===== src/rtl/sig_edge_pkg.sv =====
// sig_edge_pkg: shared edge-mode encodings and the edge qualification rule.
package sig_edge_pkg;

    typedef enum logic [1:0] {
        MODE_NONE = 2'b00,
        MODE_RISE = 2'b01,
        MODE_FALL = 2'b10,
        MODE_BOTH = 2'b11
    } mode_e;

    function automatic logic edge_qualifies(input logic [1:0] mode, input logic rise, input logic fall);
        return (rise && (mode == MODE_RISE || mode == MODE_BOTH)) ||
               (fall && (mode == MODE_FALL || mode == MODE_BOTH));
    endfunction

endpackage


===== src/rtl/sig_edge_chan.sv =====
// sig_edge_chan: one channel of synchronizer, glitch filter, edge pulses and saturating edge counter.
module sig_edge_chan
    import sig_edge_pkg::*;
#(
    parameter int SYNC_STAGES = 2,
    parameter int FILT_LEN    = 1,
    parameter int CNT_W       = 8
) (
    input  logic             clk_i,
    input  logic             rst_i,
    input  logic             pin_i,
    input  logic [1:0]       mode_i,
    input  logic             cnt_clr_i,
    output logic             level_o,
    output logic             rise_o,
    output logic             fall_o,
    output logic             pulse_o,
    output logic [CNT_W-1:0] cnt_o
);
    localparam int FW = (FILT_LEN > 1) ? $clog2(FILT_LEN) : 1;
    localparam logic [FW-1:0] FILT_MAX = FW'(FILT_LEN - 1);

    logic [SYNC_STAGES-1:0] sync_q;
    logic [FW-1:0]          filt_q, filt_d;
    logic                   level_q, level_d;
    logic                   rise_q, rise_d;
    logic                   fall_q, fall_d;
    logic                   pulse_q, pulse_d;
    logic [CNT_W-1:0]       cnt_q, cnt_d;
    logic                   s_last, diff, accept;

    // A new level is accepted only on the FILT_LEN-th consecutive differing edge.
    always_comb begin
        s_last  = sync_q[SYNC_STAGES-1];
        diff    = s_last != level_q;
        accept  = diff && (filt_q == FILT_MAX);
        filt_d  = (!diff || accept) ? '0 : filt_q + 1'b1;
        level_d = accept ? s_last : level_q;
        rise_d  = accept && s_last;
        fall_d  = accept && !s_last;
        pulse_d = edge_qualifies(mode_i, rise_d, fall_d);
        cnt_d   = cnt_clr_i ? CNT_W'(pulse_d) :
                  (pulse_d && !(&cnt_q)) ? cnt_q + 1'b1 : cnt_q;
    end

    always_ff @(posedge clk_i or posedge rst_i) begin
        if (rst_i) begin
            sync_q  <= '0;
            filt_q  <= '0;
            level_q <= 1'b0;
            rise_q  <= 1'b0;
            fall_q  <= 1'b0;
            pulse_q <= 1'b0;
            cnt_q   <= '0;
        end else begin
            sync_q  <= {sync_q[SYNC_STAGES-2:0], pin_i};
            filt_q  <= filt_d;
            level_q <= level_d;
            rise_q  <= rise_d;
            fall_q  <= fall_d;
            pulse_q <= pulse_d;
            cnt_q   <= cnt_d;
        end
    end

    assign level_o = level_q;
    assign rise_o  = rise_q;
    assign fall_o  = fall_q;
    assign pulse_o = pulse_q;
    assign cnt_o   = cnt_q;

endmodule


===== src/rtl/sig_edge_detect_module.sv =====
// sig_edge_detect_module: N_CH independent edge detectors with shared mode select and counter clear.
module sig_edge_detect_module
    import sig_edge_pkg::*;
#(
    parameter int N_CH        = 1,
    parameter int SYNC_STAGES = 2,
    parameter int FILT_LEN    = 1,
    parameter int CNT_W       = 8
) (
    input  logic                  CLK,
    input  logic                  RST,
    input  logic [N_CH-1:0]       Pin_Sig,
    input  logic [1:0]            Mode,
    input  logic                  Cnt_Clr,
    output logic [N_CH-1:0]       Level,
    output logic [N_CH-1:0]       Rise_Sig,
    output logic [N_CH-1:0]       Fall_Sig,
    output logic [N_CH-1:0]       Edge_Pulse,
    output logic [N_CH*CNT_W-1:0] Edge_Cnt
);

    for (genvar i = 0; i < N_CH; i++) begin : g_ch
        sig_edge_chan #(
            .SYNC_STAGES(SYNC_STAGES),
            .FILT_LEN   (FILT_LEN),
            .CNT_W      (CNT_W)
        ) u_chan (
            .clk_i    (CLK),
            .rst_i    (RST),
            .pin_i    (Pin_Sig[i]),
            .mode_i   (Mode),
            .cnt_clr_i(Cnt_Clr),
            .level_o  (Level[i]),
            .rise_o   (Rise_Sig[i]),
            .fall_o   (Fall_Sig[i]),
            .pulse_o  (Edge_Pulse[i]),
            .cnt_o    (Edge_Cnt[i*CNT_W +: CNT_W])
        );
    end

endmodule


===== config.mk =====
export PLATFORM = ihp-sg13g2
export DESIGN_NAME = sig_edge_detect_module
export DESIGN_NICKNAME = d
export VERILOG_FILES = /design/src/rtl/sig_edge_pkg.sv /design/src/rtl/sig_edge_chan.sv /design/src/rtl/sig_edge_detect_module.sv
export SDC_FILE = /design/constraint.sdc
export NUM_CORES = 1
export LEC_CHECK = 0
export BUFFER_PORTS_ARGS = -buffer_cell sg13g2_buf_2
export CAP_MARGIN = 20
export CORE_AREA = 24 24 87 90
export CTS_CLUSTER_DIAMETER = 30
export DETAILED_ROUTE_END_ITERATION = 10
export DIE_AREA = 0 0 111 114
export PLACE_DENSITY = 0.46
export RECOVER_POWER = 100
export SYNTH_ARGS = -nofsm -noshare
export SYNTH_HDL_FRONTEND = slang
export SYNTH_HIERARCHICAL = 1
export SYNTH_SLANG_ARGS = --single-unit

===== constraint.sdc =====
create_clock -name CLK -period 0.8 [get_ports CLK]
set_input_delay 0.12 -clock CLK [delete_from_list [all_inputs] [get_ports CLK]]
set_output_delay 0.12 -clock CLK [all_outputs]
set_load 0.005 [all_outputs]

==> impl_metrics.env, run 1 <==
export IMPL_cts_sinks=14
export IMPL_clk_latency_ns=0.18
export IMPL_p_leak_uw=0.147
export IMPL_skew_ns=0.0104
export IMPL_drc=0
export IMPL_antenna_found_initial=0
export IMPL_portBuffers=17
export IMPL_final_area_mm2=0.00155
export IMPL_first_pass_iters=2
export IMPL_p_seq_frac=0.753
export IMPL_initialDrtViolationCount=23
export IMPL_tightest_slew_ns=0.216
export IMPL_cp_slowest_cell="dfrbpq_2"
export IMPL_crit_buf_inv=1
export IMPL_core_mm2=0.00380
export IMPL_syn2layout_area_growth_pct=41.7
export IMPL_maxSlewViolCount=0
export IMPL_max_cap_violations=0
export IMPL_r2r_start="g_ch[0].u_chan/sync_q[1]$_DFF_PP0_"
export IMPL_dpl_instance_area_mm2=0.00141
export IMPL_max_freq_mhz=1160
export IMPL_hold_viol_final=0
export IMPL_p_int_uw=1090
export IMPL_setup_ws_ns=-0.0603
export IMPL_wl_per_cell_um=22.8
export IMPL_routabilityCongestion=0.478
export IMPL_fin_crit_sh=1.08
export IMPL_vias_per_cell=5.17
export IMPL_required_ns=0.87
export IMPL_critPathMaxStageDelay_ns=0.21
export IMPL_crit_type="flop to flop"
export IMPL_diodes=0
export IMPL_synthesis_nets=62
export IMPL_rsz0062_at_grt="true"
export IMPL_post_route_util=0.409
export IMPL_syn_inst=56
export IMPL_p_sw_frac=0.147
export IMPL_syn_avg_cell_area_um2=19.6
export IMPL_period_needed_ns=0.860
export IMPL_ir_drop_uv=2550
export IMPL_clockBufferDepth=2
export IMPL_fin_total_pwr_uw=1280
export IMPL_pwr_density_cell_mw_per_mm2=823
export IMPL_hold_path_class="input port to flop"
export IMPL_nNetsFinal=108
export IMPL_grt_remaining_overflow=0
export IMPL_ant_nets=0
export IMPL_die_w_um=111
export IMPL_dieArea_mm2=0.0127
export IMPL_cts_root_buffer="buf_2"
export IMPL_ff2ff_path_depth=5
export IMPL_ys_seq_elements=14
export IMPL_worstPathCellList="nand3b_1 -> a21oi_2 -> buf_1 -> a21oi_1 -> nor3_2"
export IMPL_critPathArrivalTime_ns=0.93
export IMPL_max_slew_margin=0.914
export IMPL_via_count=522
export IMPL_p_comb_frac=0.066
export IMPL_grt_pass1_wl_um=3440
export IMPL_cp_top_family="simple AND/OR/NAND/NOR gates"
export IMPL_critical_path_max_fanout=4
export IMPL_setup_viol=8
export IMPL_cts_htree_levels=1
export IMPL_ios=18
export IMPL_mostFrequentLayoutCells="26 x buf_2, 17 x buf_1, 12 x dfrbpq_1"
export IMPL_tapCellCount=0
export IMPL_hpwlAfterDp_um=1770
export IMPL_num_rows=16
export IMPL_synth_seq_area_share=0.625
export IMPL_syn_area_mm2=0.00110
export IMPL_dpl_cell_count=93
export IMPL_violations="setup timing"
export IMPL_initial_core_util=0.289
export IMPL_holdPathStages=2
export IMPL_stdcell_count=101
export IMPL_numCtsBuffers=3
export IMPL_layout_commonest_cell="buf_2"
export IMPL_whs_endpoint="g_ch[0].u_chan/cnt_o[7]$_DFFE_PP0P_"
export IMPL_worstReg2RegEnd="g_ch[0].u_chan/cnt_o[6]$_DFFE_PP0P_"
export IMPL_holdCritStartpoint="Cnt_Clr"
export IMPL_p_clk_frac=0.182
export IMPL_fillers=247
export IMPL_end_kind="flop"
export IMPL_clkTransAtPathRegs_ns=0.09
export IMPL_cts_tree="done"
export IMPL_grt_max_degree=9
export IMPL_r2r_slack_ns=-0.06
export IMPL_ys_warn_count=4
export IMPL_ys_types=18
export IMPL_layout_drive_gt1_share=0.386
export IMPL_switchingPower_uw=188
export IMPL_grt_pass1_vias=541
export IMPL_wl_um=2300
export IMPL_status="finished with violations"
export IMPL_fp_dieH_um=114
export IMPL_fanout_violations=0
export IMPL_track_usage=0.0256
export IMPL_critPathLaunchType="flop"
## worst reg2reg max path, stage by stage, from the launching register on
cell and delay [ns]:
dfrbpq_2 0.21, nand3b_1 0.14, a21oi_2 0.13, buf_1 0.11, a21oi_1 0.07, nor3_2 0.09
## cell usage after synthesis
library cell,count,area [um^2]
nor2_1,2,14.5
a221oi_1,1,14.5
and2_1,3,27.2
o21ai_1,1,9.07
nand2_1,4,29.0
a21oi_2,1,14.5
dfrbpq_1,14,686
nand3_1,2,18.1
inv_1,3,16.3
mux2_1,1,18.1
and4_1,1,14.5
nor2b_1,3,27.2
a21oi_1,6,54.4
nand3b_1,2,25.4
nor3_1,6,54.4
and4_2,1,16.3
buf_1,1,7.26
and3_1,4,50.8
## metrics by stage
stage | worst slack, ns | hold WS (ns) | TNS (ns)
2_1_floorplan | -0.0238 | 0.152 | -0.0299
3_3_place_gp | -0.0361 | 0.185 | -0.155
3_5_place_dp | -0.0641 | 0.186 | -0.318
4_1_cts | -0.0602 | 0.0139 | -0.270
5_1_grt | -0.138 | 0.117 | -0.872
6_report | -0.0603 | 0.116 | -0.248
## sequential cells by signal (all words and copies together), names as in the netlist
name / count
g_ch.u_chan/cnt_o: 8
g_ch.u_chan/fall_o: 1
g_ch.u_chan/level_o: 1
g_ch.u_chan/pulse_o: 1
g_ch.u_chan/rise_o: 1
g_ch.u_chan/sync_q: 2
## cell families (layout without fill, tap and decap cells)
kind of cell,count (synthesis),count (layout),synth area share
simple gates,28,28,0.253
flops,14,14,0.625
compound gates,9,9,0.0843
buf+inv,4,49,0.0215
mux,1,1,0.0165
## worst max-delay path by stage
stage / startpoint / to / slack [ns] / cells after the start
detailed placement: g_ch[0].u_chan/sync_q[1]$_DFF_PP0_ / g_ch[0].u_chan/cnt_o[3]$_DFFE_PP0P_ / -0.06 / 5
finish: g_ch[0].u_chan/sync_q[1]$_DFF_PP0_ / g_ch[0].u_chan/cnt_o[6]$_DFFE_PP0P_ / -0.06 / 5
global placement: g_ch[0].u_chan/sync_q[1]$_DFF_PP0_ / g_ch[0].u_chan/cnt_o[3]$_DFFE_PP0P_ / -0.04 / 5
global route: g_ch[0].u_chan/level_o$_DFFE_PP0P_ / g_ch[0].u_chan/cnt_o[6]$_DFFE_PP0P_ / -0.14 / 5
floorplan: g_ch[0].u_chan/sync_q[1]$_DFF_PP0_ / g_ch[0].u_chan/cnt_o[6]$_DFFE_PP0P_ / -0.02 / 4
CTS: g_ch[0].u_chan/level_o$_DFFE_PP0P_ / g_ch[0].u_chan/cnt_o[6]$_DFFE_PP0P_ / -0.06 / 5
## layout make-up
type / instances / area [um^2] / area share
sequential: 14 / 689 / 0.443
multi-input combinational: 38 / 426 / 0.274
timing repair buffer: 42 / 388 / 0.250
clock buffer: 4 / 34.5 / 0.0222
inverter: 3 / 16.3 / 0.0105
## routing by layer
| metal | vias up | GRT usage | routed length [um] |
|---|---|---|---|
| Metal4 | 0 | 0 | 12 |
| Metal5 | - | 0 | 0 |
| Metal2 | 218 | 0.0656 | 1300 |
| Metal3 | 4 | 0.0401 | 988 |
| Metal1 | 300 | - | - |
## power by group through the flow
stage                     clock network [uW]  logic [uW]  registers [uW]
after global routing                     275        94.2             959
final                                    232        83.9             963
after floorplan                            0        26.7             987
after detailed placement                   0        74.1             984
after CTS                                244        76.1             961
after global placement                     0        73.6             984
## what timing repair did
| action | CTS | global route |
|---|---|---|
| endpoints found under the hold margin | 0 | 1 |
| setup buffers | 1 | 2 |
| resized for setup | 6 | 8 |
| hold buffers | 0 | 1 |
| setup endpoints to repair | 9 | 9 |
| pin swaps | 11 | 5 |
No activity file was read; power rests on OpenSTA's default activity.
==> run 2: changes to the inputs <==
SKIP_LAST_GASP = 1   (was not set)
==> impl_metrics.env, run 2 (synthesized netlist as in run 1, its figures left out) <==
export IMPL_critPathMaxStageDelay_ns=0.21
export IMPL_cp_top_family="simple AND/OR/NAND/NOR gates"
export IMPL_p_leak_uw=0.147
export IMPL_cp_slowest_cell="dfrbpq_2"
export IMPL_grt_remaining_overflow=0
export IMPL_stdcell_count=101
export IMPL_startpoint="g_ch[0].u_chan/sync_q[1]$_DFF_PP0_"
export IMPL_grt_pass1_vias=542
export IMPL_cts_htree_levels=1
export IMPL_cts_sinks=14
export IMPL_hold_path_class="input port to flop"
export IMPL_diodes=0
export IMPL_initialDrtViolationCount=30
export IMPL_ff2ff_path_depth=5
export IMPL_track_usage=0.0256
export IMPL_routabilityCongestion=0.478
export IMPL_worstPathCellList="nand3b_1 -> a21oi_2 -> buf_1 -> a21oi_1 -> nor3_2"
export IMPL_critPathLaunchType="flop"
export IMPL_core_mm2=0.00380
export IMPL_path_depth=5
export IMPL_first_pass_iters=2
export IMPL_max_freq_mhz=1160
export IMPL_multiInputGateArea_um2=421
export IMPL_ant_nets=0
export IMPL_max_slew_margin=0.914
export IMPL_cts_root_buffer="buf_2"
export IMPL_largest_register_ff_count=8
export IMPL_whs_endpoint="g_ch[0].u_chan/cnt_o[7]$_DFFE_PP0P_"
export IMPL_crit_type="flop to flop"
export IMPL_period_needed_ns=0.860
export IMPL_holdCritStartpoint="Cnt_Clr"
export IMPL_clockBufferDepth=2
export IMPL_wl_metal2_um=1290
export IMPL_dpl_cell_count=93
export IMPL_layout_commonest_cell="buf_2"
export IMPL_antenna_found_initial=0
export IMPL_initial_core_util=0.289
export IMPL_setup_ws_ns=-0.0603
export IMPL_nNetsFinal=108
export IMPL_ir_drop_uv=2550
export IMPL_fp_dieH_um=114
export IMPL_mostFrequentLayoutCells="26 x buf_2, 17 x buf_1, 12 x dfrbpq_1"
export IMPL_pwr_density_cell_mw_per_mm2=826
export IMPL_fin_hold_ws_ns=0.115
export IMPL_r2r_slack_ns=-0.06
export IMPL_tapCellCount=0
export IMPL_tightest_slew_ns=0.216
export IMPL_end_kind="flop"
export IMPL_layout_drive_gt1_share=0.376
export IMPL_vias_per_cell=5.12
export IMPL_numCtsBuffers=3
export IMPL_wl_metal4_um=12
export IMPL_wl_per_cell_um=22.8
export IMPL_drc=0
export IMPL_grt_max_degree=9
export IMPL_dieArea_mm2=0.0127
export IMPL_required_ns=0.87
export IMPL_maxSlewViolCount=0
export IMPL_syn2layout_area_growth_pct=41.2
export IMPL_tns_ns=-0.252
export IMPL_wl_metal3_um=991
export IMPL_clk_latency_ns=0.18
export IMPL_via_count=517
export IMPL_critPathArrivalTime_ns=0.93
export IMPL_max_cap_violations=0
export IMPL_status="finished with violations"
export IMPL_final_area_mm2=0.00155
export IMPL_fanout_violations=0
export IMPL_hold_viol_final=0
export IMPL_die_w_um=111
export IMPL_worstReg2RegEnd="g_ch[0].u_chan/cnt_o[6]$_DFFE_PP0P_"
export IMPL_dpl_instance_area_mm2=0.00141
export IMPL_ff_latch_area_um2=689
export IMPL_violations="setup timing"
export IMPL_fillers=249
export IMPL_setup_viol=8
export IMPL_ios=18
export IMPL_portBuffers=17
export IMPL_fin_crit_sh=1.08
export IMPL_cts_tree="done"
export IMPL_holdPathStages=2
export IMPL_wl_um=2300
export IMPL_grt_pass1_wl_um=3440
export IMPL_rsz0062_at_grt="true"
export IMPL_crit_buf_inv=1
export IMPL_critical_path_max_fanout=4
export IMPL_clkTransAtPathRegs_ns=0.09
export IMPL_dp_slack_ns=-0.0641
export IMPL_num_rows=16
export IMPL_r2r_start="g_ch[0].u_chan/sync_q[1]$_DFF_PP0_"
export IMPL_skew_ns=0.0104
export IMPL_hpwlAfterDp_um=1770
-- run 2: cell count changes in the layout (fill, tap and decap cells not counted) --
cell,previous run,this run
a21oi_1,3,4
a21oi_2,4,3
-- run 2: stage by stage --
step | utilization | total power (uW)
floorplan | - | 1010
global placement | 0.370 | 1060
detailed placement | 0.370 | 1060
CTS | 0.389 | 1280
global route | 0.407 | 1330
finish | 0.407 | 1280
-- run 2: per-layer routing --
metal / vias up / part of all wire / global-route usage
Metal5: - / 0 / 0
Metal2: 213 / 0.56 / 0.0656
Metal4: 0 / 0.0052 / 0
Metal3: 4 / 0.43 / 0.0401
Metal1: 300 / - / -
-- run 2: repair_timing --
| action | CTS | global route |
|---|---|---|
| hold endpoints to repair | 0 | 1 |
| setup endpoints to repair | 9 | 9 |
| hold buffers | 0 | 1 |
| pin swaps | 10 | 5 |
| resized for setup | 6 | 7 |
| setup buffers | 1 | 2 |
-- run 2: power breakdown --
part | internal (uW) | switching, uW | total [uW]
Combinational | 44.3 | 39.4 | 83.7
Sequential | 958 | 5.40 | 963
Clock | 89.5 | 143 | 232
-- run 2: worst max path at each step --
stage	end	slack [ns]
after global routing	g_ch[0].u_chan/cnt_o[6]$_DFFE_PP0P_	-0.14
after CTS	g_ch[0].u_chan/cnt_o[6]$_DFFE_PP0P_	-0.06
after detailed placement	g_ch[0].u_chan/cnt_o[3]$_DFFE_PP0P_	-0.06
after floorplan	g_ch[0].u_chan/cnt_o[6]$_DFFE_PP0P_	-0.02
after global placement	g_ch[0].u_chan/cnt_o[3]$_DFFE_PP0P_	-0.04
final	g_ch[0].u_chan/cnt_o[6]$_DFFE_PP0P_	-0.06
-- run 2: final cells by class --
type / instances / share of cell area
Multi-Input combinational cell: 38 / 0.272
Timing Repair Buffer: 42 / 0.251
Clock buffer: 4 / 0.0222
Inverter: 3 / 0.0105
Sequential cell: 14 / 0.445
==> run 3: changes to the inputs <==
PLACE_DENSITY = not set   (was 0.46)
PLACE_DENSITY_LB_ADDON = 0.2   (was not set)
==> impl_metrics.env, run 3 (synthesized netlist as in run 1, its figures left out) <==
export IMPL_hpwlAfterDp_um=1770
export IMPL_wl_metal4_um=0
export IMPL_grt_pass1_vias=540
export IMPL_wl_metal3_um=810
export IMPL_layout_drive_gt1_share=0.240
export IMPL_cts_tree="done"
export IMPL_grt_max_degree=9
export IMPL_clkTransAtPathRegs_ns=0.08
export IMPL_max_slew_margin=0.917
export IMPL_dpl_cell_count=91
export IMPL_tightest_slew_ns=0.207
export IMPL_syn2layout_area_growth_pct=33.2
export IMPL_max_cap_violations=0
export IMPL_initialDrtViolationCount=27
export IMPL_fin_total_pwr_uw=1270
export IMPL_period_needed_ns=0.870
export IMPL_wl_per_cell_um=23.7
export IMPL_antenna_found_initial=0
export IMPL_end_kind="flop"
export IMPL_ir_drop_uv=4670
export IMPL_status="finished with violations"
export IMPL_diodes=0
export IMPL_vias_per_cell=5.27
export IMPL_worstPathCellList="nand3b_1 -> a21oi_2 -> buf_2 -> and4_1 -> nor3_2"
export IMPL_setup_viol=8
export IMPL_wl_um=2280
export IMPL_cts_sinks=14
export IMPL_fp_dieH_um=114
export IMPL_maxSlewViolCount=0
export IMPL_rsz0062_at_grt="true"
export IMPL_p_leak_uw=0.149
export IMPL_r2r_slack_ns=-0.07
export IMPL_final_area_mm2=0.00146
export IMPL_grt_pass1_wl_um=3570
export IMPL_critPathLaunchType="flop"
export IMPL_initial_core_util=0.289
export IMPL_tapCellCount=0
export IMPL_crit_buf_inv=1
export IMPL_numCtsBuffers=3
export IMPL_die_w_um=111
export IMPL_drc=0
export IMPL_track_usage=0.0263
export IMPL_via_count=506
export IMPL_max_freq_mhz=1150
export IMPL_critical_path_max_fanout=4
export IMPL_cp_slowest_cell="dfrbpq_2"
export IMPL_largest_register_ff_count=8
export IMPL_grt_remaining_overflow=0
export IMPL_crit_type="flop to flop"
export IMPL_layout_commonest_cell="buf_1"
export IMPL_ant_nets=0
export IMPL_portBuffers=17
export IMPL_ios=18
export IMPL_core_mm2=0.00380
export IMPL_dieArea_mm2=0.0127
export IMPL_hold_path_class="input port to flop"
export IMPL_mostFrequentLayoutCells="28 x buf_1, 12 x buf_2, 12 x dfrbpq_1"
export IMPL_critPathArrivalTime_ns=0.95
export IMPL_cts_root_buffer="buf_2"
export IMPL_fin_crit_sh=1.09
export IMPL_fanout_violations=0
export IMPL_stdcell_count=96
export IMPL_hold_viol_final=0
export IMPL_critPathMaxStageDelay_ns=0.21
export IMPL_holdPathStages=1
export IMPL_required_ns=0.88
export IMPL_wl_metal2_um=1470
export IMPL_cp_top_family="simple AND/OR/NAND/NOR gates"
export IMPL_clockBufferDepth=2
export IMPL_first_pass_iters=3
export IMPL_skew_ns=0.00694
export IMPL_worstReg2RegEnd="g_ch[0].u_chan/cnt_o[6]$_DFFE_PP0P_"
export IMPL_whs_endpoint="g_ch[0].u_chan/sync_q[0]$_DFF_PP0_"
export IMPL_routabilityCongestion=0.479
export IMPL_clk_latency_ns=0.18
export IMPL_r2r_start="g_ch[0].u_chan/sync_q[1]$_DFF_PP0_"
export IMPL_pwr_density_cell_mw_per_mm2=865
export IMPL_setup_ws_ns=-0.0704
export IMPL_num_rows=16
export IMPL_cts_htree_levels=1
export IMPL_nNetsFinal=103
export IMPL_violations="setup timing"
export IMPL_holdCritStartpoint="Pin_Sig"
export IMPL_dpl_instance_area_mm2=0.00139
export IMPL_ff2ff_path_depth=5
==> run 3: final cells by class <==
type	count	area, um^2
Inverter	3	16.3
Clock buffer	4	34.5
Sequential cell	14	689
Multi-Input combinational cell	38	421
Timing Repair Buffer	37	301
Fill cell	259	2340
==> run 3: power by group <==
group / total [uW] / switching (uW) / internal, uW
logic: 71.5 / 37.3 / 34.1
registers: 963 / 5.17 / 958
clock network: 231 / 142 / 89.5
total: 1270 / 184 / 1080
==> run 3: routing by layer <==
layer | global-route usage | share of wire
Metal5 | 0 | 0
Metal4 | 0 | 0
Metal3 | 0.0347 | 0.36
Metal2 | 0.0764 | 0.64
==> run 3: worst max-delay path by stage <==
stage | startpoint | end | slack, ns | depth (start not counted)
5_1_grt | g_ch[0].u_chan/sync_q[1]$_DFF_PP0_ | g_ch[0].u_chan/cnt_o[6]$_DFFE_PP0P_ | -0.14 | 5
3_5_place_dp | g_ch[0].u_chan/sync_q[1]$_DFF_PP0_ | g_ch[0].u_chan/cnt_o[6]$_DFFE_PP0P_ | -0.09 | 5
6_report | g_ch[0].u_chan/sync_q[1]$_DFF_PP0_ | g_ch[0].u_chan/cnt_o[6]$_DFFE_PP0P_ | -0.07 | 5
4_1_cts | g_ch[0].u_chan/level_o$_DFFE_PP0P_ | g_ch[0].u_chan/cnt_o[6]$_DFFE_PP0P_ | -0.06 | 5
2_1_floorplan | g_ch[0].u_chan/sync_q[1]$_DFF_PP0_ | g_ch[0].u_chan/cnt_o[6]$_DFFE_PP0P_ | -0.02 | 4
3_3_place_gp | g_ch[0].u_chan/sync_q[1]$_DFF_PP0_ | g_ch[0].u_chan/cnt_o[6]$_DFFE_PP0P_ | -0.05 | 5
==> run 3: what timing repair did <==
item                                    in CTS  in global routing
pin swaps                                    7                  4
setup buffers                                1                  0
cloned                                       0                  0
hold buffers                                 0                  0
endpoints found under the setup margin       8                  8
resized for setup                            5                  4
==> run 3: stage by stage <==
stage	util	setup WS [ns]	hold WS, ns	setup TNS (ns)
finish	0.385	-0.0704	0.0247	-0.351
global route	0.385	-0.142	0.00596	-0.917
CTS	0.386	-0.0574	0.0216	-0.274
detailed placement	0.366	-0.0911	0.189	-0.373
global placement	0.366	-0.0477	0.186	-0.0948
floorplan	-	-0.0238	0.152	-0.0299
